==> src/rtl/mem_access_ctrl_pkg.sv <==
// Shared definitions for the memory-access stage: opcodes, FSM encoding,
// datapath width and small opcode classification helpers.
package mem_access_ctrl_pkg;

  localparam int WORD_W = 32;

  // Execute-stage opcodes seen by this stage.
  localparam logic [7:0] OP_LB   = 8'h90;
  localparam logic [7:0] OP_LW   = 8'h92;
  localparam logic [7:0] OP_SB   = 8'h98;
  localparam logic [7:0] OP_SW   = 8'h9A;
  localparam logic [7:0] OP_MULT = 8'h14;

  typedef enum logic [1:0] {
    S_IDLE = 2'd0,
    S_WAIT = 2'd1,
    S_DONE = 2'd2
  } state_e;

  function automatic logic is_load(input logic [7:0] op);
    return (op == OP_LB) || (op == OP_LW);
  endfunction

  function automatic logic is_store(input logic [7:0] op);
    return (op == OP_SB) || (op == OP_SW);
  endfunction

  // Word accesses are the only ones that can be misaligned.
  function automatic logic is_word(input logic [7:0] op);
    return (op == OP_LW) || (op == OP_SW);
  endfunction

endpackage

==> src/rtl/mem_access_ctrl_if.sv <==
// Request/acknowledge bus between the memory-access stage and data memory.
interface mem_access_ctrl_if;
  import mem_access_ctrl_pkg::*;

  logic              dm_req_o;
  logic              dm_we_o;
  logic [3:0]        dm_be_o;
  logic [WORD_W-1:0] dm_addr_o;
  logic [WORD_W-1:0] dm_wdata_o;
  logic [WORD_W-1:0] dm_rdata_i;
  logic              dm_ack_i;

  // Controller side.
  modport master (
    output dm_req_o, dm_we_o, dm_be_o, dm_addr_o, dm_wdata_o,
    input  dm_rdata_i, dm_ack_i
  );

  // Memory side.
  modport slave (
    input  dm_req_o, dm_we_o, dm_be_o, dm_addr_o, dm_wdata_o,
    output dm_rdata_i, dm_ack_i
  );

endinterface

==> src/rtl/mem_load_align.sv <==
// Byte lane handling: byte enables and data replication for stores,
// byte select and sign extension for loads (little-endian).
module mem_load_align
  import mem_access_ctrl_pkg::*;
(
  input  logic [7:0]        aluop_i,
  input  logic [1:0]        offset_i,
  input  logic [WORD_W-1:0] din_i,
  input  logic [WORD_W-1:0] rdata_i,
  output logic [3:0]        be_o,
  output logic [WORD_W-1:0] wdata_o,
  output logic [WORD_W-1:0] ldata_o
);

  logic [7:0] byte_sel;
  logic       is_byte;

  // Select the addressed byte and shape data for word or byte access.
  always_comb begin
    // NOTE: every output gets a default before any branch so no latch is inferred.
    case (offset_i)
      2'd0:    byte_sel = rdata_i[7:0];
      2'd1:    byte_sel = rdata_i[15:8];
      2'd2:    byte_sel = rdata_i[23:16];
      default: byte_sel = rdata_i[31:24];
    endcase
    is_byte = (aluop_i == OP_LB) || (aluop_i == OP_SB);
    be_o    = 4'b1111;
    wdata_o = din_i;
    ldata_o = rdata_i;
    if (is_byte) begin
      be_o    = 4'b0001 << offset_i;
      wdata_o = {4{din_i[7:0]}};
      ldata_o = {{24{byte_sel[7]}}, byte_sel};
    end
  end

endmodule

==> src/rtl/mem_access_ctrl.sv <==
// Memory-access pipeline stage: issues LB/LW/SB/SW to a variable-latency
// data memory over a req/ack bus, stalls upstream while an access is in
// flight, aborts on timeout and flags misaligned word accesses.
module mem_access_ctrl
  import mem_access_ctrl_pkg::*;
#(
  parameter int TIMEOUT_CYC = 16,
  parameter int CNT_W       = 5
) (
  input  logic              cpu_clk_50M,
  input  logic              rst_n,
  input  logic [7:0]        mem_aluop_i,
  input  logic [4:0]        mem_wa_i,
  input  logic [WORD_W-1:0] mem_wd_i,
  input  logic              mem_wreg_i,
  input  logic              mem_mreg_i,
  input  logic [WORD_W-1:0] mem_din_i,
  input  logic              mem_whilo_i,
  input  logic [63:0]       mem_hilo_i,
  mem_access_ctrl_if.master dm,
  output logic              stall_req_o,
  output logic [4:0]        mem_wa_o,
  output logic              mem_wreg_o,
  output logic [WORD_W-1:0] mem_dreg_o,
  output logic              mem_whilo_o,
  output logic [63:0]       mem_hilo_o,
  output logic              mem_err_o
);

  state_e            state_q, state_d;
  logic [CNT_W-1:0]  cnt_q, cnt_d;
  logic [WORD_W-1:0] ldbuf_q, ldbuf_d;
  logic              tout_q, tout_d;
  // Request fields latched on issue so the bus is stable during WAIT.
  logic              rq_we_q, rq_we_d;
  logic [3:0]        rq_be_q, rq_be_d;
  logic [WORD_W-1:0] rq_addr_q, rq_addr_d;
  logic [WORD_W-1:0] rq_wdata_q, rq_wdata_d;

  logic              mem_op, misaligned;
  logic [3:0]        al_be;
  logic [WORD_W-1:0] al_wdata, al_ldata;

  assign mem_op     = is_load(mem_aluop_i) || is_store(mem_aluop_i);
  assign misaligned = is_word(mem_aluop_i) && (mem_wd_i[1:0] != 2'b00);

  mem_load_align u_align (
    .aluop_i  (mem_aluop_i),
    .offset_i (mem_wd_i[1:0]),
    .din_i    (mem_din_i),
    .rdata_i  (ldbuf_q),
    .be_o     (al_be),
    .wdata_o  (al_wdata),
    .ldata_o  (al_ldata)
  );

  // State and datapath registers.
  always_ff @(posedge cpu_clk_50M or negedge rst_n) begin
    if (!rst_n) begin
      state_q    <= S_IDLE;
      cnt_q      <= '0;
      ldbuf_q    <= '0;
      tout_q     <= 1'b0;
      rq_we_q    <= 1'b0;
      rq_be_q    <= '0;
      rq_addr_q  <= '0;
      rq_wdata_q <= '0;
    end else begin
      // NOTE: non-blocking assignments so all registers update from pre-edge values.
      state_q    <= state_d;
      cnt_q      <= cnt_d;
      ldbuf_q    <= ldbuf_d;
      tout_q     <= tout_d;
      rq_we_q    <= rq_we_d;
      rq_be_q    <= rq_be_d;
      rq_addr_q  <= rq_addr_d;
      rq_wdata_q <= rq_wdata_d;
    end
  end

  // Next-state logic, bus drive and write-back outputs.
  always_comb begin
    state_d       = state_q;
    cnt_d         = cnt_q;
    ldbuf_d       = ldbuf_q;
    tout_d        = 1'b0;
    rq_we_d       = rq_we_q;
    rq_be_d       = rq_be_q;
    rq_addr_d     = rq_addr_q;
    rq_wdata_d    = rq_wdata_q;
    dm.dm_req_o   = 1'b0;
    dm.dm_we_o    = 1'b0;
    dm.dm_be_o    = '0;
    dm.dm_addr_o  = '0;
    dm.dm_wdata_o = '0;
    stall_req_o   = 1'b0;
    mem_wa_o      = mem_wa_i;
    mem_wreg_o    = mem_wreg_i;
    mem_dreg_o    = mem_wd_i;
    mem_whilo_o   = mem_whilo_i;
    mem_hilo_o    = mem_hilo_i;
    mem_err_o     = 1'b0;

    case (state_q)
      S_IDLE: begin
        if (mem_op && misaligned) begin
          mem_err_o  = 1'b1;
          mem_wreg_o = 1'b0;
        end else if (mem_op) begin
          dm.dm_req_o   = 1'b1;
          dm.dm_we_o    = is_store(mem_aluop_i);
          dm.dm_be_o    = al_be;
          dm.dm_addr_o  = {mem_wd_i[WORD_W-1:2], 2'b00};
          dm.dm_wdata_o = al_wdata;
          stall_req_o   = 1'b1;
          mem_wreg_o    = 1'b0;
          rq_we_d       = is_store(mem_aluop_i);
          rq_be_d       = al_be;
          rq_addr_d     = {mem_wd_i[WORD_W-1:2], 2'b00};
          rq_wdata_d    = al_wdata;
          if (dm.dm_ack_i) begin
            ldbuf_d = dm.dm_rdata_i;
            state_d = S_DONE;
          end else begin
            cnt_d   = CNT_W'(1);
            state_d = S_WAIT;
          end
        end
      end

      S_WAIT: begin
        dm.dm_req_o   = 1'b1;
        dm.dm_we_o    = rq_we_q;
        dm.dm_be_o    = rq_be_q;
        dm.dm_addr_o  = rq_addr_q;
        dm.dm_wdata_o = rq_wdata_q;
        stall_req_o   = 1'b1;
        mem_wreg_o    = 1'b0;
        cnt_d         = cnt_q + 1'b1;
        if (dm.dm_ack_i) begin
          ldbuf_d = dm.dm_rdata_i;
          state_d = S_DONE;
        end else if (cnt_q == CNT_W'(TIMEOUT_CYC - 1)) begin
          tout_d  = 1'b1;
          state_d = S_DONE;
        end
      end

      S_DONE: begin
        if (mem_mreg_i) begin
          mem_dreg_o = al_ldata;
        end
        if (tout_q) begin
          mem_wreg_o = 1'b0;
          mem_err_o  = 1'b1;
        end
        state_d = S_IDLE;
      end

      default: state_d = S_IDLE;
    endcase

    // Reset forces every output low immediately, not at the next edge.
    if (!rst_n) begin
      dm.dm_req_o   = 1'b0;
      dm.dm_we_o    = 1'b0;
      dm.dm_be_o    = '0;
      dm.dm_addr_o  = '0;
      dm.dm_wdata_o = '0;
      stall_req_o   = 1'b0;
      mem_wa_o      = '0;
      mem_wreg_o    = 1'b0;
      mem_dreg_o    = '0;
      mem_whilo_o   = 1'b0;
      mem_hilo_o    = '0;
      mem_err_o     = 1'b0;
    end
  end

endmodule

==> src/flat_wrapper.sv <==
// flat-port wrapper written by rule: the top's interface ports become plain ports
module mem_access_ctrl_flat import mem_access_ctrl_pkg::*;
#(
  parameter int TIMEOUT_CYC = 16,
  parameter int CNT_W       = 5
)
  (cpu_clk_50M, rst_n, mem_aluop_i, mem_wa_i, mem_wd_i, mem_wreg_i, mem_mreg_i, mem_din_i, mem_whilo_i, mem_hilo_i, stall_req_o, mem_wa_o, mem_wreg_o, mem_dreg_o, mem_whilo_o, mem_hilo_o, mem_err_o, dm_dm_req_o, dm_dm_we_o, dm_dm_be_o, dm_dm_addr_o, dm_dm_wdata_o, dm_dm_rdata_i, dm_dm_ack_i);
  mem_access_ctrl_if dm_i ();
  input  logic cpu_clk_50M;
  input  logic rst_n;
  input  logic [7:0] mem_aluop_i;
  input  logic [4:0] mem_wa_i;
  input  logic [WORD_W-1:0] mem_wd_i;
  input  logic mem_wreg_i;
  input  logic mem_mreg_i;
  input  logic [WORD_W-1:0] mem_din_i;
  input  logic mem_whilo_i;
  input  logic [63:0] mem_hilo_i;
  output logic stall_req_o;
  output logic [4:0] mem_wa_o;
  output logic mem_wreg_o;
  output logic [WORD_W-1:0] mem_dreg_o;
  output logic mem_whilo_o;
  output logic [63:0] mem_hilo_o;
  output logic mem_err_o;
  output wire logic [$bits(dm_i.dm_req_o)-1:0] dm_dm_req_o;
  output wire logic [$bits(dm_i.dm_we_o)-1:0] dm_dm_we_o;
  output wire logic [$bits(dm_i.dm_be_o)-1:0] dm_dm_be_o;
  output wire logic [$bits(dm_i.dm_addr_o)-1:0] dm_dm_addr_o;
  output wire logic [$bits(dm_i.dm_wdata_o)-1:0] dm_dm_wdata_o;
  input wire logic [$bits(dm_i.dm_rdata_i)-1:0] dm_dm_rdata_i;
  input wire logic [$bits(dm_i.dm_ack_i)-1:0] dm_dm_ack_i;
  assign dm_dm_req_o = dm_i.dm_req_o;
  assign dm_dm_we_o = dm_i.dm_we_o;
  assign dm_dm_be_o = dm_i.dm_be_o;
  assign dm_dm_addr_o = dm_i.dm_addr_o;
  assign dm_dm_wdata_o = dm_i.dm_wdata_o;
  assign dm_i.dm_rdata_i = dm_dm_rdata_i;
  assign dm_i.dm_ack_i = dm_dm_ack_i;
  mem_access_ctrl #(.TIMEOUT_CYC(TIMEOUT_CYC), .CNT_W(CNT_W)) u_core (.cpu_clk_50M(cpu_clk_50M), .rst_n(rst_n), .mem_aluop_i(mem_aluop_i), .mem_wa_i(mem_wa_i), .mem_wd_i(mem_wd_i), .mem_wreg_i(mem_wreg_i), .mem_mreg_i(mem_mreg_i), .mem_din_i(mem_din_i), .mem_whilo_i(mem_whilo_i), .mem_hilo_i(mem_hilo_i), .dm(dm_i), .stall_req_o(stall_req_o), .mem_wa_o(mem_wa_o), .mem_wreg_o(mem_wreg_o), .mem_dreg_o(mem_dreg_o), .mem_whilo_o(mem_whilo_o), .mem_hilo_o(mem_hilo_o), .mem_err_o(mem_err_o));
endmodule
==> config.mk <==
export PLATFORM = asap7
export DESIGN_NAME = mem_access_ctrl_flat
export DESIGN_NICKNAME = d
export VERILOG_FILES = /design/src/rtl/mem_access_ctrl_pkg.sv /design/src/rtl/mem_access_ctrl_if.sv /design/src/rtl/mem_load_align.sv /design/src/rtl/mem_access_ctrl.sv /design/src/flat_wrapper.sv
export SDC_FILE = /design/constraint.sdc
export NUM_CORES = 1
export LEC_CHECK = 0
export BUFFER_PORTS_ARGS = -buffer_cell BUFx2_ASAP7_75t_R
export CORE_ASPECT_RATIO = 0.5
export CORE_UTILIZATION = 51
export CORNER = BC
export DETAILED_ROUTE_END_ITERATION = 12
export PLACE_DENSITY = 0.84
export SLEW_MARGIN = 10
export SYNTH_ARGS = -nofsm -noshare
export SYNTH_HDL_FRONTEND = slang
export SYNTH_SLANG_ARGS = --single-unit
==> constraint.sdc <==
# times in ps, capacitances in fF
create_clock -name cpu_clk_50M -period 210 [get_ports cpu_clk_50M]
set_input_delay 10.5 -clock cpu_clk_50M [delete_from_list [all_inputs] [get_ports cpu_clk_50M]]
set_output_delay 10.5 -clock cpu_clk_50M [all_outputs]
set_load 1 [all_outputs]
# Word level (Yosys, flattened, before mapping)
# Index checks and enable logic that the tools add are counted.
[totals]
word_cells = 95
out_inout_bits = 175
regBits = 107
[op_classes]
n_bitwise = 1
n_reduce_logical = 15
n_shift = 1
addsub = 1
n_mux = 56
n_eq_ne = 13
[ops]
columns = ["op", "count"]
rows = [
  ["32-bit two-way mux", 14],
  ["32-bit one-hot mux with 2 select lines", 3],
  ["64-bit two-way mux", 1],
  ["8-bit == test, second input constant", 4],
  ["8-bit one-hot mux with 3 select lines", 1],
  ["5-bit two-way mux", 4],
  ["1-bit two-way mux", 17],
  ["4-bit two-way mux", 4],
  ["2-bit two-way mux", 5],
  ["5-bit one-hot mux with 2 select lines", 1],
  ["3-bit AND reduction", 3],
  ["4-bit one-hot mux with 2 select lines", 1],
  ["1-bit one-hot mux with 2 select lines", 3],
  ["5-bit by 1-bit adder with 5-bit output, second input constant", 1],
  ["5-bit by 4-bit == test with 1-bit output, second input constant", 1],
  ["1-bit logical OR", 5],
  ["2-bit by 1-bit == test with 1-bit output, second input constant", 2],
  ["2-bit == test, second input constant", 2],
  ["2-bit zero test", 2],
  ["2-bit != test, second input constant", 2],
  ["2-bit one-hot mux with 2 select lines", 1],
  ["4-bit AND reduction", 1],
  ["2-bit nonzero test", 2],
  ["1-bit by 2-bit left shift with 4-bit output, first input constant", 1],
  ["other kinds (5)", 6],
]

# Logic depth before layout (Yosys ltp)
# Gate-level depths: netlist of run 1.
[depth]
ltp_word = 7
depth_mapped = 7
depth_no_buf = 5

# Hierarchy
# From an unflattened synthesis of run 1, not the netlist that was laid out.
[hier_totals]
hier_cells = 1060
hier_area_um2 = 124.863
[by_module_without_submodules]
columns = ["mod", "cells_per_inst", "area_each_um2", "seq_area_each_um2", "n_inst"]
rows = [
  ["mem_access_ctrl", 933, 113.082, 40.562, 1],
  ["mem_load_align", 127, 11.781, 0.000, 1],
]

# Worst setup path before layout of run 1
# OpenSTA, ideal clock, no wires.
[synth_path]
path_kind = "reg-to-output"
startpoint = "register u_core.state_q[1]"
endpoint = "output port mem_dreg_o[10]"
n_path_buf = 2
arrival_time_ps = 177.1
path_stages_with_launch = 8
slack_ps = 22.4
cell_sequence = "DFFASRHQNx1 BUFx3 INVx1 AND3x1 BUFx2 OA21x2 NAND2x1 OA211x2"
[synth_via]
elab_chain_cells = 3
[synth_lines]
columns = ["element", "line_no", "source"]
rows = [
  ["start: declaration", "mem_access_ctrl.sv:30", "state_e state_q, state_d;"],
  ["start signal: assignment", "mem_access_ctrl.sv:70", "state_q <= state_d;"],
  ["2-bit == test", "mem_access_ctrl.sv:104", "case (state_q)"],
  ["32-bit two-way mux", "mem_access_ctrl.sv:104", ""],
  ["32-bit two-way mux", "mem_access_ctrl.sv:164", "if (!rst_n) begin"],
  ["end: declaration", "flat_wrapper.sv:22", "output logic [WORD_W-1:0] mem_dreg_o;"],
]
# No other way between the ends.

# Final worst setup path of run 1
[layout_path]
startpoint = "register u_core.state_q[1]"
endpoint = "output port mem_dreg_o[2]"
# The elaborated chain is that of the path after synthesis.

==> metrics.md, run 1 <==
| Metric | Value |
|---|---|
| Outcome | `finished, violations left` |
| Failing checks | `setup timing` |
| Setup ws final | `-38.6 ps` |
| Pleak | `105 nW` |
| CP max FO | `44` |
| Max Clock Freq | `4020 MHz` |
| Worst vdd ir | `7.30 mV` |
| Hold Crit Class | `in2async` |
| Most frequent cells after synthesis | `OA21x2 (137), AND2x2 (125), DFFASRHQNx1 (107)` |
| Crit path launch type | `register` |
| Post-Syn Area | `110 um^2` |
| GR Overflow Total | `0` |
| H-tree depth | `3` |
| Flops & latches, synth | `107` |
| Row cnt | `38` |
| GPL Wtd Cong | `0.652` |
| ANT cells | `0` |
| Synth area leaders | `DFFASRHQNx1 (37%), OA21x2 (13%), AND2x2 (9.9%)` |
| MaxCap Viol Count | `0` |
| Initial cell density of the core | `0.517` |
| Clk buf depth | `2` |
| Worst-margin pin slew | `141 ps` |
| CTS sink count | `107` |
| Main synth FF type | `DFFASRHQNx1` |
| Routed WL | `3660 um` |
| Die Ht | `12.4 um` |
| WL per Instance | `2.25 um` |
| FFs w/ async S/R, synth | `1.00` |
| Multi-input gate area | `60.7 um^2` |
| Num CTS Buffers | `9` |
| Via count | `11700` |
| First-pass GRT wire length | `5370 um` |
| Setup TNS Final | `-2999 ps` |
| IO buf count | `351` |
| Post-Layout Cell Count | `1625` |
| HPWL after DPL | `2540 um` |
| Slew headroom | `0.559` |
| GR Util M3 | `0.308` |
| GRT M2 Usage | `0.320` |
| Min Hold Slack | `3.70 ps` |
| Die width | `22.8 um` |
| Most common cell in the netlist | `OA21x2` |
| Clock skew | `4.20 ps` |
| Cell taking the most area after synthesis | `DFFASRHQNx1` |
| Max-slew violation count | `0` |
| Clock-pin slew on the worst setup and hold paths | `23 ps` |
| Seq/Total Area, Yosys | `0.369` |
| Total track usage | `0.150` |
| M4 wire length | `530 um` |
| Syn_area_per_cell | `0.122 um^2` |
| Share of the synthesized area in the top cell type | `0.369` |
| Worst-Skew Late Latency | `53 ps` |
| Worst reg-to-reg path cell count | `8` |
| CTS tree | `done` |
| WP data required | `200 ps` |
| Via density | `7.21` |
| Cell Pwr Density | `13200 nW/um^2` |
| M4 Usage GRT | `0.0422` |
| Share of cells above drive strength 1 | `0.605` |
| Post-route antenna net violation count | `0` |
| GRT Max-Usage Layer | `M2` |
| Kind of critical path | `reg2out` |
| # IOs | `354` |
| Crit path DAT | `238 ps` |
| CP endpoint kind | `output port` |
| Largest net degree at the start of global routing | `83` |
| Clock Root Buffer | `BUFx4` |
| Vias in the first global route | `10600` |
| Final setup viols | `101` |
| Synth Instances | `898` |
| Layout Nets | `1724` |
| Period utilization | `1.18` |
| Drc violations | `0` |
| Drt pass-1 iters | `4` |
| Die area | `282 um^2` |
| M3 routed WL | `1790 um` |
| Synth cell types | `29` |
| Iteration-0 DRC Markers | `330` |
| Unrepaired setup endpoints after global routing | `yes` |
| Core footprint | `213 um^2` |
| Fin. Hold Viols | `0` |
| Storage cell area | `40.6 um^2` |
| Placed Cells | `1387` |
| Number of synthesis warnings | `1` |
| Area grow syn2layout | `46.8%` |
| Fillers | `970` |
| Tmin final | `249 ps` |
| M2 WL | `1040 um` |
-- critical path, stage by stage (launching register included) --
cell	delay, ps
DFFASRHQNx1	52
BUFx3	19
BUFx6f	21
OR3x2	39
AO32x1	28
BUFx3	14
-- path summary, 6_finish.rpt --
kind | startpoint | to | slack, ps
setup / recovery | u_core.state_q[1]$_DFFE_PN0P_ | mem_dreg_o[2] | -39
hold / removal | rst_n | u_core.rq_wdata_q[27]$_DFFE_PN0P_ | 4
setup reg to reg | u_core.state_q[1]$_DFFE_PN0P_ | u_core.rq_addr_q[14]$_DFFE_PN0P_ | -0.03
hold reg to reg | u_core.cnt_q[3]$_DFFE_PN0P_ | u_core.cnt_q[3]$_DFFE_PN0P_ | 43
max in group asynchronous | rst_n | u_core.rq_wdata_q[24]$_DFFE_PN0P_ | 131
min in group cpu_clk_50M | dm_dm_ack_i | u_core.tout_q$_DFF_PN0_ | 5
-- per-layer routing --
layer | vias to the layer above | share of wire
M2 | 5909 | 0.29
M1 | 4191 | -
M4 | 365 | 0.14
M6 | 0 | 0.00027
M5 | 2 | 0.079
M3 | 1246 | 0.49
M7 | - | 0
-- kinds of logic (layout without fill, tap and decap cells) --
logic type | after synthesis | in the layout | share of synthesized area
AO/OA/AOI/OAI | 295 | 295 | 0.271
AND/OR/NAND/NOR | 332 | 334 | 0.269
flip-flops | 107 | 107 | 0.369
buffers and inverters | 162 | 704 | 0.0899
other | 2 | 109 | 0.000795
-- flip-flops by register name (all words and copies together) (netlist names) --
signal             flops
u_core.cnt_q           5
u_core.ldbuf_q        32
u_core.rq_addr_q      30
u_core.rq_be_q         4
u_core.rq_wdata_q     32
u_core.rq_we_q         1
u_core.state_q         2
u_core.tout_q          1
-- report_power, final --
group	internal, mW	switching [mW]	leakage, nW
Sequential	0.855	0.121	12.4
Clock	0.127	0.260	1.02
Combinational	0.434	0.328	91.2
Total	1.42	0.708	105
-- stage by stage --
stage / total power [mW] / utilization / setup slack [ps] / instance area, um^2
floorplan: 1.44 / - / 22.4 / 115
global placement: 1.63 / 0.659 / 15.1 / 140
detailed placement: 1.64 / 0.659 / 12.2 / 140
CTS: 2.11 / 0.748 / -33.0 / 159
global route: 2.18 / 0.759 / -43.0 / 161
finish: 2.13 / 0.759 / -38.6 / 161
-- what timing repair did --
item                                    in CTS  in global routing
setup buffers                               11                  6
endpoints found under the hold margin      190                  0
endpoints found under the setup margin     102                110
resized for setup                           79                 35
gates cloned                                 3                  5
hold buffers                               199                  0
pin swaps                                    7                 10
-- final cells by class --
class                   instances  area share
clock buffers                  11     0.00659
clock inverters                 4     0.00208
inverters                      86      0.0233
multi-input cells             629       0.376
flip-flops and latches        107       0.251
well taps                      76      0.0137
tie cells                     109      0.0295
repair buffers                603       0.298
-- layout by cell type (no fill, tap or decap), types with 2 or more instances in the layout --
cell type / Yosys / final
AND5x2: 1 / 2
OR5x1: 2 / 2
BUFx12f: 0 / 4
BUFx10: 0 / 3
NAND2x1: 71 / 67
OAI21x1: 7 / 7
INVx1: 86 / 86
TIEHIx1: 1 / 107
BUFx4: 0 / 11
NOR2x1: 32 / 32
AO32x1: 8 / 8
BUFx4f: 0 / 2
AO21x1: 93 / 93
AND3x1: 45 / 44
INVx3: 0 / 2
AOI21x1: 4 / 4
OA21x2: 137 / 137
OA211x2: 42 / 42
BUFx3: 10 / 91
BUFx6f: 6 / 20
NAND2x2: 0 / 4
TIELOx1: 1 / 2
BUFx2: 60 / 483
OAI22x1: 4 / 4
DFFASRHQNx1: 107 / 107
AND2x4: 1 / 9
AND2x2: 125 / 118
OR3x1: 46 / 45
Power figures use the tool's default switching activity.
==> run 2, diff against run 1 <==
Settings changed: CAP_MARGIN set to 15, CORE_ASPECT_RATIO 0.5 to 1.4, CORE_UTILIZATION 51 to 55, PLACE_DENSITY 0.84 to 0.89.
Clock period 210 ps to 310 ps, I/O delays scaled along.
==> run 2 against run 1 <==
  * The flow now finishes without violations
  * Sequential power shrank 31%
  * Final cell count shrank 4.9%
  * Sequential share of layout area grew 2.0 points
  * Cell area shrank 7.4%
  * Clock-buffer cell count shrank 1
  * Core utilization grew 0.52 points
  * Routed wire length shrank 3.8%
  * Via count shrank 6.8%
  * Critical path depth is the same
  * First-iteration DRC count shrank 15%
  * Clock skew shrank 0.91 ps
  * Die area shrank 7.3%
  * Critical path type unchanged
  * Highest routed layer is now M5
==> metrics.md, run 2 (same netlist as run 1, synthesis figures left out) <==
| Metric | Value |
|---|---|
| Outcome | `completed` |
| GR Overflow Total | `0` |
| CP max FO | `25` |
| Clk buf depth | `2` |
| Largest net degree at the start of global routing | `57` |
| Clock Root Buffer | `BUFx4` |
| Die Ht | `18.7 um` |
| Num CTS Buffers | `9` |
| Row cnt | `61` |
| Total Power | `1.43 mW` |
| Slew headroom | `0.611` |
| Post-Layout Cell Count | `1546` |
| MaxCap Viol Count | `0` |
| Largest registers | `u_core.ldbuf_q: 32 flops, u_core.rq_wdata_q: 32 flops, u_core.rq_addr_q: 30 flops` |
| Initial cell density of the core | `0.562` |
| Worst vdd ir | `4.58 mV` |
| # IOs | `354` |
| Die area | `261 um^2` |
| GPL Wtd Cong | `0.606` |
| Crit path from | `u_core.state_q[0]$_DFFE_PN0P_` |
| Min-delay src | `mem_wd_i[11]` |
| Period utilization | `0.977` |
| Total track usage | `0.157` |
| Pleak | `89.2 nW` |
| Hold Crit Class | `in2reg` |
| Drt pass-1 iters | `4` |
| H-tree depth | `3` |
| Most common cell after layout, fill and taps aside | `BUFx2` |
| Via density | `7.06` |
| Area grow syn2layout | `36.0%` |
| CTS tree | `done` |
| Routed WL | `3520 um` |
| Setup TNS Final | `0 ps` |
| Crit path launch type | `register` |
| Worst-margin pin slew | `124 ps` |
| Commonest non-fill, non-tap cells in the layout | `BUFx2 (457), OA21x2 (137), AND2x2 (125), DFFASRHQNx1 (107), TIEHIx1 (107)` |
| Vias in the first global route | `9895` |
| WL per Instance | `2.28 um` |
| Post-route antenna net violation count | `0` |
| Clock-pin slew on the worst setup and hold paths | `25 ps` |
| Cell Pwr Density | `9530 nW/um^2` |
| HPWL after DPL | `2610 um` |
| Fin. Hold Viols | `0` |
| WP data required | `295 ps` |
| CP endpoint kind | `output port` |
| Drc violations | `0` |
| IO buf count | `351` |
| Via count | `10900` |
| Fillers | `947` |
| Iteration-0 DRC Markers | `281` |
| Unrepaired setup endpoints after global routing | `no` |
| Core footprint | `196 um^2` |
| Max-slew violation count | `0` |
| CTS sink count | `107` |
| Max Clock Freq | `3300 MHz` |
| Die width | `14.0 um` |
| Clock skew | `3.29 ps` |
| Placed Cells | `1422` |
| Reg2reg start | `u_core.state_q[0]$_DFFE_PN0P_` |
| Kind of critical path | `reg2out` |
| Tmin final | `303 ps` |
| Final setup viols | `0` |
| Crit path DAT | `287 ps` |
| First-pass GRT wire length | `5190 um` |
| Layout Nets | `1599` |
| Worst-Skew Late Latency | `50 ps` |
| Share of cells above drive strength 1 | `0.566` |
| ANT cells | `0` |
[run 2: repair_timing]
action,in CTS,in global routing
setup buffers,0,2
hold buffers,103,4
resized for setup,1,0
hold endpoints to repair,119,4
setup endpoints to repair,4,6
pin swaps,0,0
[run 2: area by class of cell]
cell class | count | area [um^2] | area share
multi-input combinational | 627 | 59.5 | 0.398
sequential | 107 | 40.6 | 0.271
timing repair buffer | 480 | 35.6 | 0.238
tie | 109 | 4.77 | 0.0319
inverter | 86 | 3.76 | 0.0252
tap | 122 | 3.56 | 0.0238
clock buffer | 10 | 1.09 | 0.00731
clock inverter | 5 | 0.671 | 0.00449
[run 2: where the power goes]
group	total (mW)	leakage (nW)	internal [mW]	switching, mW
clock	0.281	1.18	0.0966	0.184
combinational	0.473	75.6	0.263	0.210
sequential	0.672	12.4	0.579	0.0927
[run 2: critical path, cell delays in order, from the launching register on]
cell and delay [ps]:
DFFASRHQNx1 75, AND4x2 64, BUFx6f 30, AND2x2 21, OA21x2 16, BUFx2 15
[run 2: final timing paths]
kind | to | slack [ps] | depth (start not counted)
setup reg to reg | u_core.rq_wdata_q[20]$_DFFE_PN0P_ | 62 | 5
min in group asynchronous | u_core.rq_wdata_q[25]$_DFFE_PN0P_ | 13 | 3
setup / recovery | dm_dm_addr_o[24] | 7 | 5
max in group asynchronous | u_core.rq_addr_q[21]$_DFFE_PN0P_ | 265 | 3
hold / removal | u_core.rq_addr_q[11]$_DFFE_PN0P_ | 1 | 4
hold reg to reg | u_core.cnt_q[3]$_DFFE_PN0P_ | 43 | 1
[run 2: metal layers]
layer	global-route usage	vias up	wire length, um
M7	0	-	0
M3	0.330	1137	1750
M2	0.313	5597	944
M4	0.0559	247	563
M6	0	0	0
M5	0.0714	0	263
M1	-	3939	-
[run 2: through the flow]
step / hold slack [ps] / utilization / worst slack, ps / area [um^2]
floorplan: -1.40 / - / 117 / 115
global placement: 29.4 / 0.714 / 58.4 / 140
detailed placement: 30.2 / 0.714 / 57.8 / 140
CTS: 0.196 / 0.762 / 10.4 / 149
global route: 0.0463 / 0.764 / 2.83 / 150
finish: 1.25 / 0.764 / 7.17 / 150
==> run 3, diff against run 2 <==
==> constraint.sdc (replaced) <==
# times in ps, capacitances in fF
create_clock -name cpu_clk_50M -period 310 [get_ports cpu_clk_50M]
set_input_delay 62 -clock cpu_clk_50M [delete_from_list [all_inputs] [get_ports cpu_clk_50M]]
set_output_delay 62 -clock cpu_clk_50M [all_outputs]
set_load 1 [all_outputs]
==> run 3 against run 2 <==
  * Total power down 0.49%
  * Highest routed layer unchanged
  * Clock skew up 1.1 ps
  * Setup slack worse by 8.1 ps
  * The flow now finishes with violations (setup timing)
  * Global-route usage down 0.97 points
  * Critical path type unchanged
  * Critical path depth up 1
==> metrics.md, run 3 (same netlist as run 1, synthesis figures left out) <==
| Metric | Value |
|---|---|
| Clock Root Buffer | `BUFx4` |
| M4 Usage GRT | `0.0611` |
| Post-route antenna net violation count | `0` |
| Reg2reg start | `u_core.state_q[1]$_DFFE_PN0P_` |
| Switching pwr | `474 uW` |
| Register share of total power | `0.467` |
| Worst-margin pin slew | `98.1 ps` |
| Core footprint | `196 um^2` |
| Largest registers | `u_core.ldbuf_q: 32 flops, u_core.rq_wdata_q: 32 flops, u_core.rq_addr_q: 30 flops` |
| Final setup viols | `4` |
| Iteration-0 DRC Markers | `354` |
| H-tree depth | `3` |
| Fillers | `1035` |
| Via count | `10400` |
| Cell Pwr Density | `9770 nW/um^2` |
| Clock share of power | `0.218` |
| Total track usage | `0.147` |
| Final design utilization | `0.742` |
| # IOs | `354` |
| First-pass GRT wire length | `4870 um` |
| Commonest non-fill, non-tap cells in the layout | `BUFx2 (350), OA21x2 (137), AND2x2 (125), DFFASRHQNx1 (107), TIEHIx1 (107)` |
| Switch share | `0.334` |
| Pleak | `89.4 nW` |
| Initial cell density of the core | `0.562` |
| R2r endpoint | `u_core.rq_wdata_q[9]$_DFFE_PN0P_` |
| Tmin final | `311 ps` |
| MaxCap Viol Count | `0` |
| Die Ht | `18.7 um` |
| Worst reg-to-reg path cell count | `7` |
| Row cnt | `61` |
| Kind of critical path | `reg2out` |
| Layout Nets | `1514` |
| Slew headroom | `0.694` |
| Storage cell area | `40.6 um^2` |
| Largest net degree at the start of global routing | `74` |
| GRT Max-Usage Layer | `M2` |
| Period utilization | `1.00` |
| Max Clock Freq | `3220 MHz` |
| Vias in the first global route | `9234` |
| R2r setup slk | `69 ps` |
| Routed WL | `3330 um` |
| Fin. Hold Viols | `0` |
| Cell Area, Placed | `142 um^2` |
| Drt pass-1 iters | `4` |
| Clock-pin slew on the worst setup and hold paths | `24 ps` |
| Failing checks | `setup timing` |
| Min Hold Slack | `9.57 ps` |
| Clk buf depth | `2` |
| Setup ws final | `-0.909 ps` |
| Worst-Skew Late Latency | `51 ps` |
| GR Util M3 | `0.295` |
| Hold Crit Class | `in2async` |
| Crit path DAT | `249 ps` |
| Cell internal pwr | `944 uW` |
| Multi-input gate area | `59.6 um^2` |
| Max-slew violation count | `0` |
| GR Overflow Total | `0` |
| Worst vdd ir | `3.63 mV` |
| CTS sink count | `107` |
| IO buf count | `351` |
| Die width | `14.0 um` |
| HPWL after DPL | `2620 um` |
| Drc violations | `0` |
| Most common cell after layout, fill and taps aside | `BUFx2` |
| Die area | `261 um^2` |
| Clock skew | `4.36 ps` |
| Unrepaired setup endpoints after global routing | `yes` |
| Crit path launch type | `register` |
| GRT M2 Usage | `0.307` |
| WL per Instance | `2.28 um` |
| ANT cells | `0` |
| CTS tree | `done` |
| CP max FO | `23` |
| Final Cell Area | `145 um^2` |
| Via density | `7.11` |
| Combinational Power Share | `0.315` |
| Outcome | `finished, violations left` |
| GPL Wtd Cong | `0.598` |
| Share of cells above drive strength 1 | `0.541` |
| Num CTS Buffers | `9` |
| WP data required | `248 ps` |
| Area grow syn2layout | `32.0%` |
| CP endpoint kind | `output port` |
run 3: worst max-delay path, stage by stage (launching register included):
cell and delay, ps:
DFFASRHQNx1 57, BUFx10 24, AND4x2 34, BUFx6f 20
AND2x2 23, OA21x2 16, BUFx2 14
run 3: cell type report:
cell class                      instances  area share
Timing Repair Buffer                  395       0.212
Multi-Input combinational cell        627       0.411
Clock buffer                           11     0.00914
Tie cell                              109      0.0328
Clock inverter                          5     0.00502
Inverter                               86      0.0260
Tap cell                              122      0.0245
Sequential cell                       107       0.279
run 3: power groups by stage:
stage / Sequential (mW) / Combinational, mW / Clock [mW]
2_1_floorplan: 0.661 / 0.311 / 0
3_3_place_gp: 0.673 / 0.434 / 0
3_5_place_dp: 0.675 / 0.439 / 0
4_1_cts: 0.661 / 0.442 / 0.308
5_1_grt: 0.667 / 0.464 / 0.324
6_report: 0.663 / 0.447 / 0.309
run 3: worst max-delay path by stage:
stage,startpoint,endpoint,cells past startpoint,slack (ps)
2_1_floorplan,mem_wd_i[0],mem_dreg_o[11],7,50
3_3_place_gp,mem_aluop_i[2],dm_dm_addr_o[26],8,16
3_5_place_dp,mem_aluop_i[2],dm_dm_addr_o[26],8,14
4_1_cts,u_core.state_q[0]$_DFFE_PN0P_,dm_dm_be_o[1],7,0.2
5_1_grt,u_core.state_q[1]$_DFFE_PN0P_,dm_dm_addr_o[27],6,-5
6_report,u_core.state_q[1]$_DFFE_PN0P_,dm_dm_addr_o[27],6,-0.9
run 3: timing repair:
| action | in CTS | in global routing |
|---|---|---|
| gates resized for setup | 10 | 7 |
| gates cloned | 1 | 1 |
| hold buffers | 0 | 0 |
| pin swaps | 0 | 2 |
| endpoints found under the setup margin | 88 | 81 |
| endpoints found under the hold margin | 0 | 0 |
| setup buffers | 1 | 7 |
run 3: per-layer routing:
layer	share of wire	wire length, um
M2	0.27	903
M3	0.48	1600
M4	0.18	591
M5	0.069	229
M6	0	0
M7	0	0
run 3: metrics by stage:
step / TNS [ps] / setup WS (ps) / cells / total power [mW]
after floorplan: 0 / 50.2 / 1005 / 0.972
after global placement: 0 / 15.5 / 1436 / 1.11
after detailed placement: 0 / 13.7 / 1436 / 1.11
after CTS: 0 / 0.179 / 1454 / 1.41
after global routing: -63.7 / -5.12 / 1462 / 1.46
final: -2.53 / -0.909 / 1462 / 1.42
